### config.mk
export PLATFORM = asap7
export DESIGN_NAME = axis_moving_average
export DESIGN_NICKNAME = d
export VERILOG_FILES = /design/src/rtl/axis_moving_average.sv
export SDC_FILE = /design/constraint.sdc
export NUM_CORES = 1
export LEC_CHECK = 0
export ABC_AREA = 1
export BUFFER_PORTS_ARGS = -buffer_cell BUFx2_ASAP7_75t_R
export CORE_ASPECT_RATIO = 0.5
export CORE_MARGIN = 1
export CORE_UTILIZATION = 50
export CORNER = BC
export DETAILED_ROUTE_END_ITERATION = 8
export PLACE_DENSITY_LB_ADDON = 0.15
export SLEW_MARGIN = 10
export SYNTH_ARGS = -nofsm -noshare
export SYNTH_HDL_FRONTEND = slang
export SYNTH_SLANG_ARGS = --single-unit
### constraint.sdc
# times in ps, capacitances in fF
create_clock -name aclk -period 500 [get_ports aclk]
set_input_delay 50 -clock aclk [delete_from_list [all_inputs] [get_ports aclk]]
set_output_delay 50 -clock aclk [all_outputs]
set_load 1 [all_outputs]
### src/rtl/axis_moving_average.sv
// Streaming moving average over the last WEIGHT accepted samples, AXI-Stream in/out.
// The running sum is kept one log2(WEIGHT) wider than a sample, so it never overflows.
module axis_moving_average #(
   parameter int BUS_WIDTH = 1,
   parameter int WEIGHT    = 8
) (
   input  logic                   aclk,
   input  logic                   arstn,
   input  logic [BUS_WIDTH*8-1:0] s_axis_tdata,
   input  logic                   s_axis_tvalid,
   output logic                   s_axis_tready,
   output logic [BUS_WIDTH*8-1:0] m_axis_tdata,
   output logic                   m_axis_tvalid,
   input  logic                   m_axis_tready
);
   localparam int DW = BUS_WIDTH * 8;
   localparam int LW = (WEIGHT > 1) ? $clog2(WEIGHT) : 1;
   localparam int SW = DW + LW;

   generate
      if ((WEIGHT < 2) || ((WEIGHT & (WEIGHT - 1)) != 0)) begin : g_bad_weight
         $error("axis_moving_average: WEIGHT must be a power of two and at least 2");
      end
      if (BUS_WIDTH < 1) begin : g_bad_width
         $error("axis_moving_average: BUS_WIDTH must be at least 1");
      end
   endgenerate

   logic [DW-1:0] hist_r [WEIGHT];
   logic [LW-1:0] wr_ptr_r;
   logic [SW-1:0] sum_r;
   logic [DW-1:0] m_data_r;
   logic          m_valid_r;

   logic [SW-1:0] sum_next_s;
   logic [DW-1:0] oldest_s;
   logic          s_ready_s;
   logic          accept_s;
   logic          take_s;

   // Handshake decode and next running sum; the slot at wr_ptr_r holds the oldest sample.
   always_comb begin
      s_ready_s  = m_axis_tready | ~m_valid_r;
      accept_s   = s_axis_tvalid & s_ready_s;
      take_s     = m_valid_r & m_axis_tready;
      oldest_s   = hist_r[wr_ptr_r];
      sum_next_s = sum_r + {{LW{1'b0}}, s_axis_tdata} - {{LW{1'b0}}, oldest_s};
   end

   // Circular history: the new sample overwrites the oldest one, pointer wraps naturally.
   always_ff @(posedge aclk or negedge arstn) begin
      if (!arstn) begin
         for (int i = 0; i < WEIGHT; i++) begin
            hist_r[i] <= '0;
         end
         wr_ptr_r <= '0;
      end else if (accept_s) begin
         hist_r[wr_ptr_r] <= s_axis_tdata;
         wr_ptr_r         <= wr_ptr_r + LW'(1);
      end else begin
         wr_ptr_r <= wr_ptr_r;
      end
   end

   // Running sum of the history contents.
   always_ff @(posedge aclk or negedge arstn) begin
      if (!arstn) begin
         sum_r <= '0;
      end else if (accept_s) begin
         sum_r <= sum_next_s;
      end else begin
         sum_r <= sum_r;
      end
   end

   // Output register: load on accept, clear valid on a take without a new accept, else hold.
   always_ff @(posedge aclk or negedge arstn) begin
      if (!arstn) begin
         m_data_r  <= '0;
         m_valid_r <= 1'b0;
      end else if (accept_s) begin
         m_data_r  <= sum_next_s[SW-1:LW];
         m_valid_r <= 1'b1;
      end else if (take_s) begin
         m_data_r  <= m_data_r;
         m_valid_r <= 1'b0;
      end else begin
         m_data_r  <= m_data_r;
         m_valid_r <= m_valid_r;
      end
   end

   assign s_axis_tready = s_ready_s;
   assign m_axis_tdata  = m_data_r;
   assign m_axis_tvalid = m_valid_r;

endmodule

==> results by group, run 1 <==
Worst setup path
  • Crit-path slowest cell: DFFASRHQNx1
  • WP data arrival: 468 ps
  • CP max stage delay: 85 ps
  • WS Path Type: flip-flop to flip-flop
  • Worst Setup End Kind: flip-flop
  • Crit path launch type: flip-flop
  • Most frequent CP cell: AO21x1
  • Worst path required time: 537 ps
  • WP buf/inv: 1
  • CP max FO: 11
  • Worst path cell trace: NOR2x1, AO221x1, OA22x2, FAx1, INVx1, FAx1, AO21x1, OAI21x1, AND2x2, NOR2x1, OA22x2, AO21x1, XOR2x2, AO21x1
  • Top Family by Delay on Critical Path: compound AO/OA/AOI/OAI gates

Layout
  • Share of cells above drive strength 1: 14.7%
  • Ant diodes: 0
  • Final net count: slightly below 600
  • P&R area growth vs syn: 8.79%

Drt
  • Drt via density: 7.07
  • Routed Antenna Nets: 0
  • Residual DRC: 0
  • Vias: 4525
  • 1st-iter DRT viols: 131
  • Final WL: 1.34 mm
  • Routed WL per cell: 2.09 um
  • First-pass DRT Iterations: 4

Floorplan
  • I/O pins: 22
  • Core area: roughly 130 um^2
  • Starting Density: 51.4%
  • Row count: 30
  • Die Wd: 18.6 um
  • Die Ht: between 10 and 15 um
  • Die Footprint: approximately 190 um^2

GRT
  • Busiest grt layer: M2
  • Total grt overflow: 0
  • M3 Track Usage GR: between 10% and 20%
  • Largest net degree at the start of global routing: 44
  • M2 Usage GRT: 22.6%
  • Vias in the first global route: 3907
  • Aggregate global-route resource usage: 8.71%
  • Global-route track usage on M4: 2.89%
  • Global-route wire length before repair: around 2.1 mm

CTS
  • Hold-fix buffers, CTS: 0
  • Maximum root-to-sink buffer count: 2
  • H-tree level count: 3
  • Root Driver: BUFx4
  • Clock latency on the worst-skew pair: between 50 and 60 ps
  • Num CTS Buffers: 9
  • CTS tree: done
  • Post-CTS Setup Inserts: 0
  • Clock transition at the registers of the reported paths: 22 ps
  • CTS Sinks: 79
  • Post-CTS Resized: 0

Timing
  • Max Slew Vio Count: 0
  • Minimum clock period: 431 ps
  • Setup TNS Final: 0 ps
  • Final count of negative-setup-slack endpoints: 0
  • Fmax achieved: 2.32 GHz
  • Unrepaired setup endpoints after global routing: no
  • Final Hold Slack: ~18 ps
  • Worst Tran Pin Value: approximately 130 ps
  • Final period util: 86.2%
  • Fin Clk Skew: 3.75 ps
  • Normalized max-slew margin: 59.1%
  • Hold Violations, Final: 0

Synthesis
  • Post-synthesis register bit count: between 70 and 80
  • Mean post-synth cell area: 0.138 um^2
  • Synth warn: 1
  • Synth unique cells: 30
  • Async set or reset register ratio after synthesis: 100%
  • Synthesized cell area: 69.0 um^2
  • Post-synth top flop: DFFASRHQNx1
  • Sequential fraction of the synthesis area: a little over two fifths
  • Synthesized instance count: 501

Placed design
  • Dpl hpwl: 943 um
  • Placer Congestion: 0.575
  • Port Buf Inserts: 21

Flow run
  • Max-Cap Viols: 0

Worst hold path
  • Min-delay worst type: input pin to asynchronous set/reset pin

Run status
  • Status: complete, no violations
-- final cells by class --
cell class	instances	area, um^2
Clock buffer	9	0.919
Clock inverter	7	1.36
Fill cell	721	59.2
Inverter	66	2.93
Multi-Input combinational cell	311	32.5
Sequential cell	79	29.9
Tap cell	60	1.75
Tie cell	79	3.46
Timing Repair Buffer	29	2.23
-- flip-flops by register name, indices dropped and copies added, names as in the netlist --
signal	cells
m_axis_tvalid	1
m_axis_tdata	8
sum_r	3
wr_ptr_r	3
hist_r	64
-- routing by layer --
| layer | routed length (um) | part of all wire (%) |
|---|---|---|
| M4 | 154 | 12 |
| M7 | 0 | 0 |
| M6 | 0 | 0 |
| M2 | 555 | 41 |
| M5 | 22 | 1.6 |
| M3 | 607 | 45 |
-- per-stage QoR --
step / cell area (um^2) / util, % / instances / setup WS, ps
2_1_floorplan: 72.4 / - / 579 / 102
3_3_place_gp: 72.8 / 54.2 / 624 / 77.1
3_5_place_dp: 72.8 / 54.2 / 624 / 73.2
4_1_cts: 75.0 / 55.9 / 640 / 69.1
5_1_grt: 75.0 / 55.9 / 640 / 53.6
6_report: 75.0 / 55.9 / 640 / 68.9
-- path summary, 6_finish.rpt --
| path | from | endpoint | slack [ps] | depth (start not counted) |
|---|---|---|---|---|
| setup / recovery | wr_ptr_r[0] | m_axis_tdata[7] | 69 | 14 |
| max in group asynchronous | arstn | hist_r[49] | 395 | 2 |
| hold reg to reg | sum_r[2] | sum_r[2] | 47 | 1 |
| min in group aclk | m_axis_tready | m_axis_tvalid | 18 | 3 |
| setup reg to reg | wr_ptr_r[0] | m_axis_tdata[7] | 69 | 14 |
| hold / removal | arstn | hist_r[15] | 18 | 1 |
-- cell usage in the layout (no fill, tap or decap), drive strengths merged, types with 3 or more instances in the layout --
master / synthesis / layout
AND2: 10 / 10
AND3: 10 / 10
AO21: 94 / 94
AO221: 15 / 15
AOI21: 28 / 28
BUF: 44 / 38
CKINVDC: 0 / 3
DFFASRHQN: 79 / 79
FA: 8 / 8
INV: 66 / 70
NAND2: 15 / 15
NOR2: 83 / 83
OA21: 3 / 3
OA22: 8 / 8
OAI21: 12 / 12
TIEHI: 1 / 79
XNOR2: 4 / 4
XOR2: 13 / 13
-- synth_stat cells (all sizes together), types with 3 or more instances --
master	instances	share of area, %
NOR2	83	11
DFFASRHQN	79	43
INV	66	4.2
BUF	44	5.2
AOI21	28	4.7
OA21	3	0.44
XOR2	13	3.1
OAI21	12	2.0
AND2	10	1.3
NAND2	15	2.1
FA	8	2.4
AO21	94	12
AO221	15	3.2
OA22	8	1.7
XNOR2	4	0.95
AND3	10	1.3
-- cell families after synthesis --
logic type                 synth area share (%)
AOI/OAI and AO/OA                          24.6
xor gates and xnor gates                   4.02
adders and majority gates                  2.37
buffers and inverters                      9.47
DFF                                        43.4
other                                    0.0634
and+or+nand+nor                            16.1
Power of run 1 is not shown: default switching activity piles up to over one toggle a cycle in this logic, so the estimate is an artifact.
==> run 2: changes to the inputs <==
- ABC_AREA: 1 -> default
==> run 2 against run 1 <==
Against the previous run: clock skew decreased by 0.42 ps; via count is 0.66% lower; worst hold slack got worse by 7.2 ps; critical path depth increased by 2; sequential share of layout area is 0.27 points higher; fmax down 3.5%; critical path type unchanged; critical endpoint unchanged.
==> results by group, run 2 <==
GRT
  • Largest net degree at the start of global routing: 50 (+14%)
  • Global-route wire length before repair: 2.09 mm (-0.81%)
  • Vias in the first global route: 3972 (+1.7%)
  • Total grt overflow: 0 (unchanged)
  • Aggregate global-route resource usage: 8.53% (-0.18 points)

Floorplan
  • Starting Density: 51.5% (+0.12 points)
  • Die Ht: 10.3 um (about the same)
  • Die Footprint: 192 um^2 (+0.20%)
  • I/O pins: 22 (unchanged)
  • Die Wd: 18.6 um (+0.10%)
  • Row count: 30 (unchanged)
  • Core area: 134 um^2 (unchanged)

Timing
  • Normalized max-slew margin: 60.8% (+1.7 points)
  • Minimum clock period: 447 ps (+15.8 ps)
  • Final period util: 89.4% (+3.2 points)
  • Hold Violations, Final: 0 (unchanged)
  • Max Slew Vio Count: 0 (unchanged)
  • Final Hold Slack: 10.6 ps (-7.16 ps)
  • Final count of negative-setup-slack endpoints: 0 (unchanged)
  • Setup TNS Final: 0 ps (unchanged)
  • PnR worst setup slack: 53.1 ps (-15.8 ps)
  • Worst Tran Pin Value: 125 ps (-5.56 ps)
  • Fmax achieved: 2.24 GHz (-3.5%)
  • Fin Clk Skew: 3.34 ps (-0.419 ps)
  • Unrepaired setup endpoints after global routing: no

CTS
  • Post-CTS Resized: 0 (unchanged)
  • Num CTS Buffers: 9 (unchanged)
  • Clock transition at the registers of the reported paths: 21 ps (about the same)
  • Post-CTS Setup Inserts: 0 (unchanged)
  • H-tree level count: 3 (unchanged)
  • Hold-fix buffers, CTS: 0 (unchanged)
  • Root Driver: BUFx4
  • CTS tree: done
  • CTS Sinks: 79 (unchanged)
  • Clock latency on the worst-skew pair: 48 ps (-2 ps)
  • Maximum root-to-sink buffer count: 2 (unchanged)

Synthesis
  • Top cell type by total area after synthesis: DFFASRHQNx1
  • Synthesized instance count: 498 (-0.60%)
  • Count leader, synth: DFFASRHQNx1
  • Synth unique cells: 28 (-6.7%)
  • Post-synthesis register bit count: 79 (unchanged)
  • Async set or reset register ratio after synthesis: 100% (unchanged)
  • Synth cell count leaders: 79 x DFFASRHQNx1, 75 x AO21x1, 44 x BUFx2
  • Post-synth top area share: 43.3% (-0.10 points)
  • Post-synth top flop: DFFASRHQNx1
  • Synthesized cell area: 69.1 um^2 (+0.23%)
  • Synth warn: 1 (unchanged)
  • Sequential fraction of the synthesis area: 43.3% (-0.10 points)
  • Synth top area cells: DFFASRHQNx1 43%, AO21x1 9.5%, NOR2x1 5.3%
  • Mean post-synth cell area: 0.139 um^2 (+0.84%)

Layout
  • Most frequent cells in the layout: 79 x DFFASRHQNx1, 79 x TIEHIx1, 75 x AO21x1, 42 x INVx1, 42 x NOR2x1
  • Ant diodes: 0 (unchanged)
  • P&R area growth vs syn: 7.80%
  • Final net count: 588 (-1.2%)
  • Largest Register: hist_r
  • Fin area: 74.5 um^2 (-0.68%)
  • Largest register FFs: 64 (unchanged)
  • Share of cells above drive strength 1: 28.6% (+14 points)

Drt
  • 1st-iter DRT viols: 159 (+21%)
  • Routed Antenna Nets: 0 (unchanged)
  • First-pass DRT Iterations: 3 (-1)
  • Final WL: 1.29 mm (-3.7%)
  • Vias: 4495 (-0.66%)
  • Drt via density: 7.10 (+0.44%)
  • Residual DRC: 0 (unchanged)
  • Routed WL per cell: 2.03 um (-2.7%)

Power
  • P_leak: roughly 37 nW
  • PwrDens: 27000 mW/mm^2
  • Worst vdd ir: roughly 13 mV
  • Overall Power: 2.01 mW

Placed design
  • Dpl hpwl: 905 um (-4.1%)
  • Placed inst area: 72.9 um^2 (+0.20%)
  • Setup WS pre-CTS: 57.9 ps (-15.4 ps)
  • Placer Congestion: 0.536 (-6.8%)
  • Port Buf Inserts: 21 (unchanged)

Flow run
  • Max-Cap Viols: 0 (unchanged)

Worst setup path
  • CP max FO: 35 (+24)
  • Reg2Reg Depth: 16 (+2)
  • WP data arrival: 483 ps (+15 ps)
  • Worst path required time: 536 ps (about the same)
  • WS Path Type: flip-flop to flip-flop
  • Worst Setup End Kind: flip-flop
  • Crit path launch type: flip-flop

Run status
  • Status: complete, no violations

Worst hold path
  • Min-delay worst type: input pin to asynchronous set/reset pin
-- run 2: logic make-up (layout without fill, tap and decap cells) --
family / after synthesis / in the layout / share of synthesized area (%)
XOR/XNOR: 20 / 20 / 4.68
AO/OA/AOI/OAI: 153 / 153 / 22.7
flip-flops: 79 / 79 / 43.3
adder cells (fa/ha/maj): 12 / 12 / 3.12
AND/OR/NAND/NOR: 143 / 143 / 18.2
buffers and inverters: 90 / 87 / 7.97
other: 1 / 79 / 0.0633
-- run 2: stage by stage --
| stage | std cells | util (%) |
|---|---|---|
| final | 633 | 55.5 |
| after global routing | 633 | 55.5 |
| after CTS | 633 | 55.5 |
| after detailed placement | 617 | 54.3 |
| after global placement | 617 | 54.3 |
| after floorplan | 576 | - |
-- run 2: path summary, 6_finish.rpt --
check,startpoint,end,slack [ps]
setup / recovery,wr_ptr_r[1],m_axis_tdata[7],53
hold / removal,arstn,hist_r[58],11
setup reg to reg,wr_ptr_r[1],m_axis_tdata[7],53
hold reg to reg,hist_r[0],hist_r[0],48
max in group asynchronous,arstn,hist_r[20],393
min in group aclk,s_axis_tvalid,m_axis_tvalid,17
-- run 2: area by class of cell --
cell class / count / area, um^2
clock buffer: 10 / 1.09
tie: 79 / 3.46
tap: 60 / 1.75
fill: 736 / 59.7
clock inverter: 6 / 0.525
sequential: 79 / 29.9
inverter: 43 / 1.92
multi-input combinational: 328 / 33.6
timing repair buffer: 28 / 2.20
-- run 2: worst max-delay path, cell delays in order, from the launching register on --
cell         delay [ps]
DFFASRHQNx1          45
BUFx3                35
OR2x2                29
OAI21x1               9
AO21x1               17
OA21x2               18
FAx1                 55
INVx1                20
FAx1                 24
MAJx2                27
AO221x1              21
AO21x1               20
MAJx2                22
MAJx2                23
OR3x1                21
AO21x1               17
XNOR2x2              21
-- run 2: power breakdown --
part | total [mW] | internal [mW] | switching, mW
clock | 0.152 | 0.0601 | 0.0922
combinational | 1.33 | 0.759 | 0.572
sequential | 0.526 | 0.424 | 0.102
-- run 2: routing by layer --
metal,vias to the layer above,routed length [um],GRT usage [%]
M6,0,0,0
M5,0,12,1.39
M4,14,138,2.64
M2,2569,568,23.8
M1,1669,-,-
M3,243,568,14.3
M7,-,0,0
No activity file was read; power rests on OpenSTA's default activity.
==> run 3: changes to the inputs <==
- BUFFER_PORTS_ARGS: -buffer_cell BUFx2_ASAP7_75t_R -> -buffer_cell BUFx4_ASAP7_75t_R
- CORE_UTILIZATION: 50 -> 40
==> run 3 against run 2 <==
Against the previous run: cell area rose by 1.2%; worst setup slack improved by 4.9 ps; critical path depth fell by 1; largest cell class unchanged.
==> results by group, run 3 (same netlist as run 2, synthesis figures left out) <==
CTS
  • Maximum root-to-sink buffer count: 2 (unchanged)
  • H-tree level count: 3 (unchanged)
  • Clock transition at the registers of the reported paths: 20 ps (about the same)
  • Hold-fix buffers, CTS: 0 (unchanged)
  • Post-CTS Setup Inserts: 0 (unchanged)
  • Num CTS Buffers: 9 (unchanged)
  • Clock latency on the worst-skew pair: 49 ps (about the same)
  • Post-CTS Resized: 0 (unchanged)
  • CTS tree: done
  • Root Driver: BUFx4
  • CTS Sinks: 79 (unchanged)

Flow run
  • Max-Cap Viols: 0 (unchanged)

Floorplan
  • Starting Density: 40.7% (-11 points)
  • Row count: 34 (+13%)
  • I/O pins: 22 (unchanged)
  • Die Wd: 20.6 um (+11%)
  • Die Footprint: 233 um^2 (+21%)
  • Die Ht: 11.3 um (+9.5%)
  • Core area: 170 um^2 (+27%)

Worst setup path
  • Reg2Reg Setup Slack: 58 ps (+5 ps)
  • Worst path cell trace: INVx1, OA211x2, OR3x1, OA21x2, FAx1, INVx1, FAx1, MAJx2, AO221x1, AO21x1, MAJx2, MAJx2, OR3x1, AO21x1, XNOR2x2
  • CP max FO: 8 (-77%)
  • Top Family by Delay on Critical Path: adder cells
  • Worst R2R End: m_axis_tdata[7]
  • Setup crit end: m_axis_tdata[7]
  • Crit path launch: wr_ptr_r[1]
  • Reg2Reg Depth: 15 (-1)
  • WS Path Type: flip-flop to flip-flop
  • Crit path launch type: flip-flop
  • Reg2reg start: wr_ptr_r[1]
  • CP max stage delay: 59 ps (+4 ps)
  • Most frequent CP cell: MAJx2
  • Worst path required time: 536 ps (about the same)
  • Crit-path slowest cell: DFFASRHQNx1
  • WP depth: 15 (-1)
  • WP buf/inv: 2 (unchanged)
  • WP data arrival: 478 ps (-5 ps)
  • Worst Setup End Kind: flip-flop

Timing
  • Fin Clk Skew: 4.02 ps (+0.681 ps)
  • Normalized max-slew margin: 32.4% (-28 points)
  • PnR worst setup slack: 58.0 ps (+4.88 ps)
  • Setup TNS Final: 0 ps (unchanged)
  • Fmax achieved: 2.26 GHz (+1.1%)
  • Worst Tran Pin Value: 216 ps (+91.0 ps)
  • Hold Violations, Final: 0 (unchanged)
  • Final Hold Slack: 12.0 ps (+1.38 ps)
  • Final count of negative-setup-slack endpoints: 0 (unchanged)
  • Max Slew Vio Count: 0 (unchanged)
  • Final period util: 88.4% (-0.98 points)
  • Minimum clock period: 442 ps (-4.88 ps)
  • Unrepaired setup endpoints after global routing: no

Layout
  • Fin area: 75.4 um^2 (+1.2%)
  • Final net count: 588 (unchanged)
  • Largest Register: hist_r
  • P&R area growth vs syn: 9.09%
  • Largest register FFs: 64 (unchanged)
  • Most frequent cells in the layout: 79 x DFFASRHQNx1, 79 x TIEHIx1, 75 x AO21x1, 42 x INVx1, 42 x NOR2x1
  • Ant diodes: 0 (unchanged)
  • Share of cells above drive strength 1: 28.6% (unchanged)
  • Fill cell count: 930 (+26%)

Placed design
  • Dpl hpwl: 924 um (+2.1%)
  • Port Buf Inserts: 21 (unchanged)
  • Placed inst area: 73.7 um^2 (+1.1%)
  • Placer Congestion: 0.556 (+3.8%)
  • Setup WS pre-CTS: 60.8 ps (+2.92 ps)

Drt
  • Residual DRC: 0 (unchanged)
  • Routed WL per cell: 2.14 um (+5.3%)
  • Vias: 4586 (+2.0%)
  • 1st-iter DRT viols: 140 (-12%)
  • Routed Antenna Nets: 0 (unchanged)
  • First-pass DRT Iterations: 3 (unchanged)
  • Final WL: 1.37 mm (+6.7%)
  • Drt via density: 7.15 (+0.75%)

GRT
  • Global-route wire length before repair: 2.21 mm (+6.0%)
  • Total grt overflow: 0 (unchanged)
  • Largest net degree at the start of global routing: 80 (+60%)
  • Vias in the first global route: 4100 (+3.2%)
  • Aggregate global-route resource usage: 7.66% (-0.87 points)

Power
  • PwrDens: 26700 mW/mm^2 (-1.1%)
  • P_leak: 37.3 nW (+1.4%)
  • Worst vdd ir: 6.54 mV (-48%)

Worst hold path
  • Min-delay worst type: input pin to asynchronous set/reset pin

Run status
  • Status: complete, no violations
==> run 3: cell types whose count changed in the layout (fill, tap and decap cells not counted), sizes merged <==
cell	delta
INV	-1
CKINVDC	+1
==> run 3: power breakdown <==
group / switching [mW] / leakage (nW) / internal, mW / total [mW]
clock: 0.0930 / 1.12 / 0.0536 / 0.147
combinational: 0.574 / 26.8 / 0.768 / 1.34
sequential: 0.0977 / 9.37 / 0.424 / 0.522
total: 0.765 / 37.3 / 1.25 / 2.01
==> run 3: worst min path at each step <==
stage	start	endpoint	slack [ps]	cells after the start
2_1_floorplan	arstn	hist_r[0]	33	0
3_3_place_gp	hist_r[16]	hist_r[16]	48	2
3_5_place_dp	hist_r[0]	hist_r[0]	48	2
4_1_cts	s_axis_tvalid	m_axis_tvalid	18	3
5_1_grt	s_axis_tvalid	m_axis_tvalid	18	3
6_report	arstn	m_axis_tdata[2]	12	1
==> run 3: per-stage QoR <==
step	utilization, %	total power [mW]	instances
floorplan	-	1.77	576
global placement	43.3	1.87	625
CTS	44.4	2.02	641
finish	44.4	2.01	641
global route	44.4	2.09	641
detailed placement	43.3	1.87	625
==> run 3: metal layers <==
metal	global-route usage [%]	vias up	wire [um]	part of all wire [%]
M1	-	1671	-	-
M2	20.7	2677	658	48
M3	13.2	224	584	43
M4	2.39	14	113	8.2
M5	1.18	0	18	1.3
M6	0	0	0	0
M7	0	-	0	0
==> run 3: area by class of cell <==
type	count	area (um^2)	share of cell area (%)
Clock buffer	10	0.991	1.31
Clock inverter	6	0.729	0.967
Inverter	43	1.92	2.55
Multi-Input combinational cell	328	33.6	44.6
Sequential cell	79	29.9	39.7
Tap cell	68	1.98	2.63
Tie cell	79	3.46	4.58
Timing Repair Buffer	28	2.76	3.65
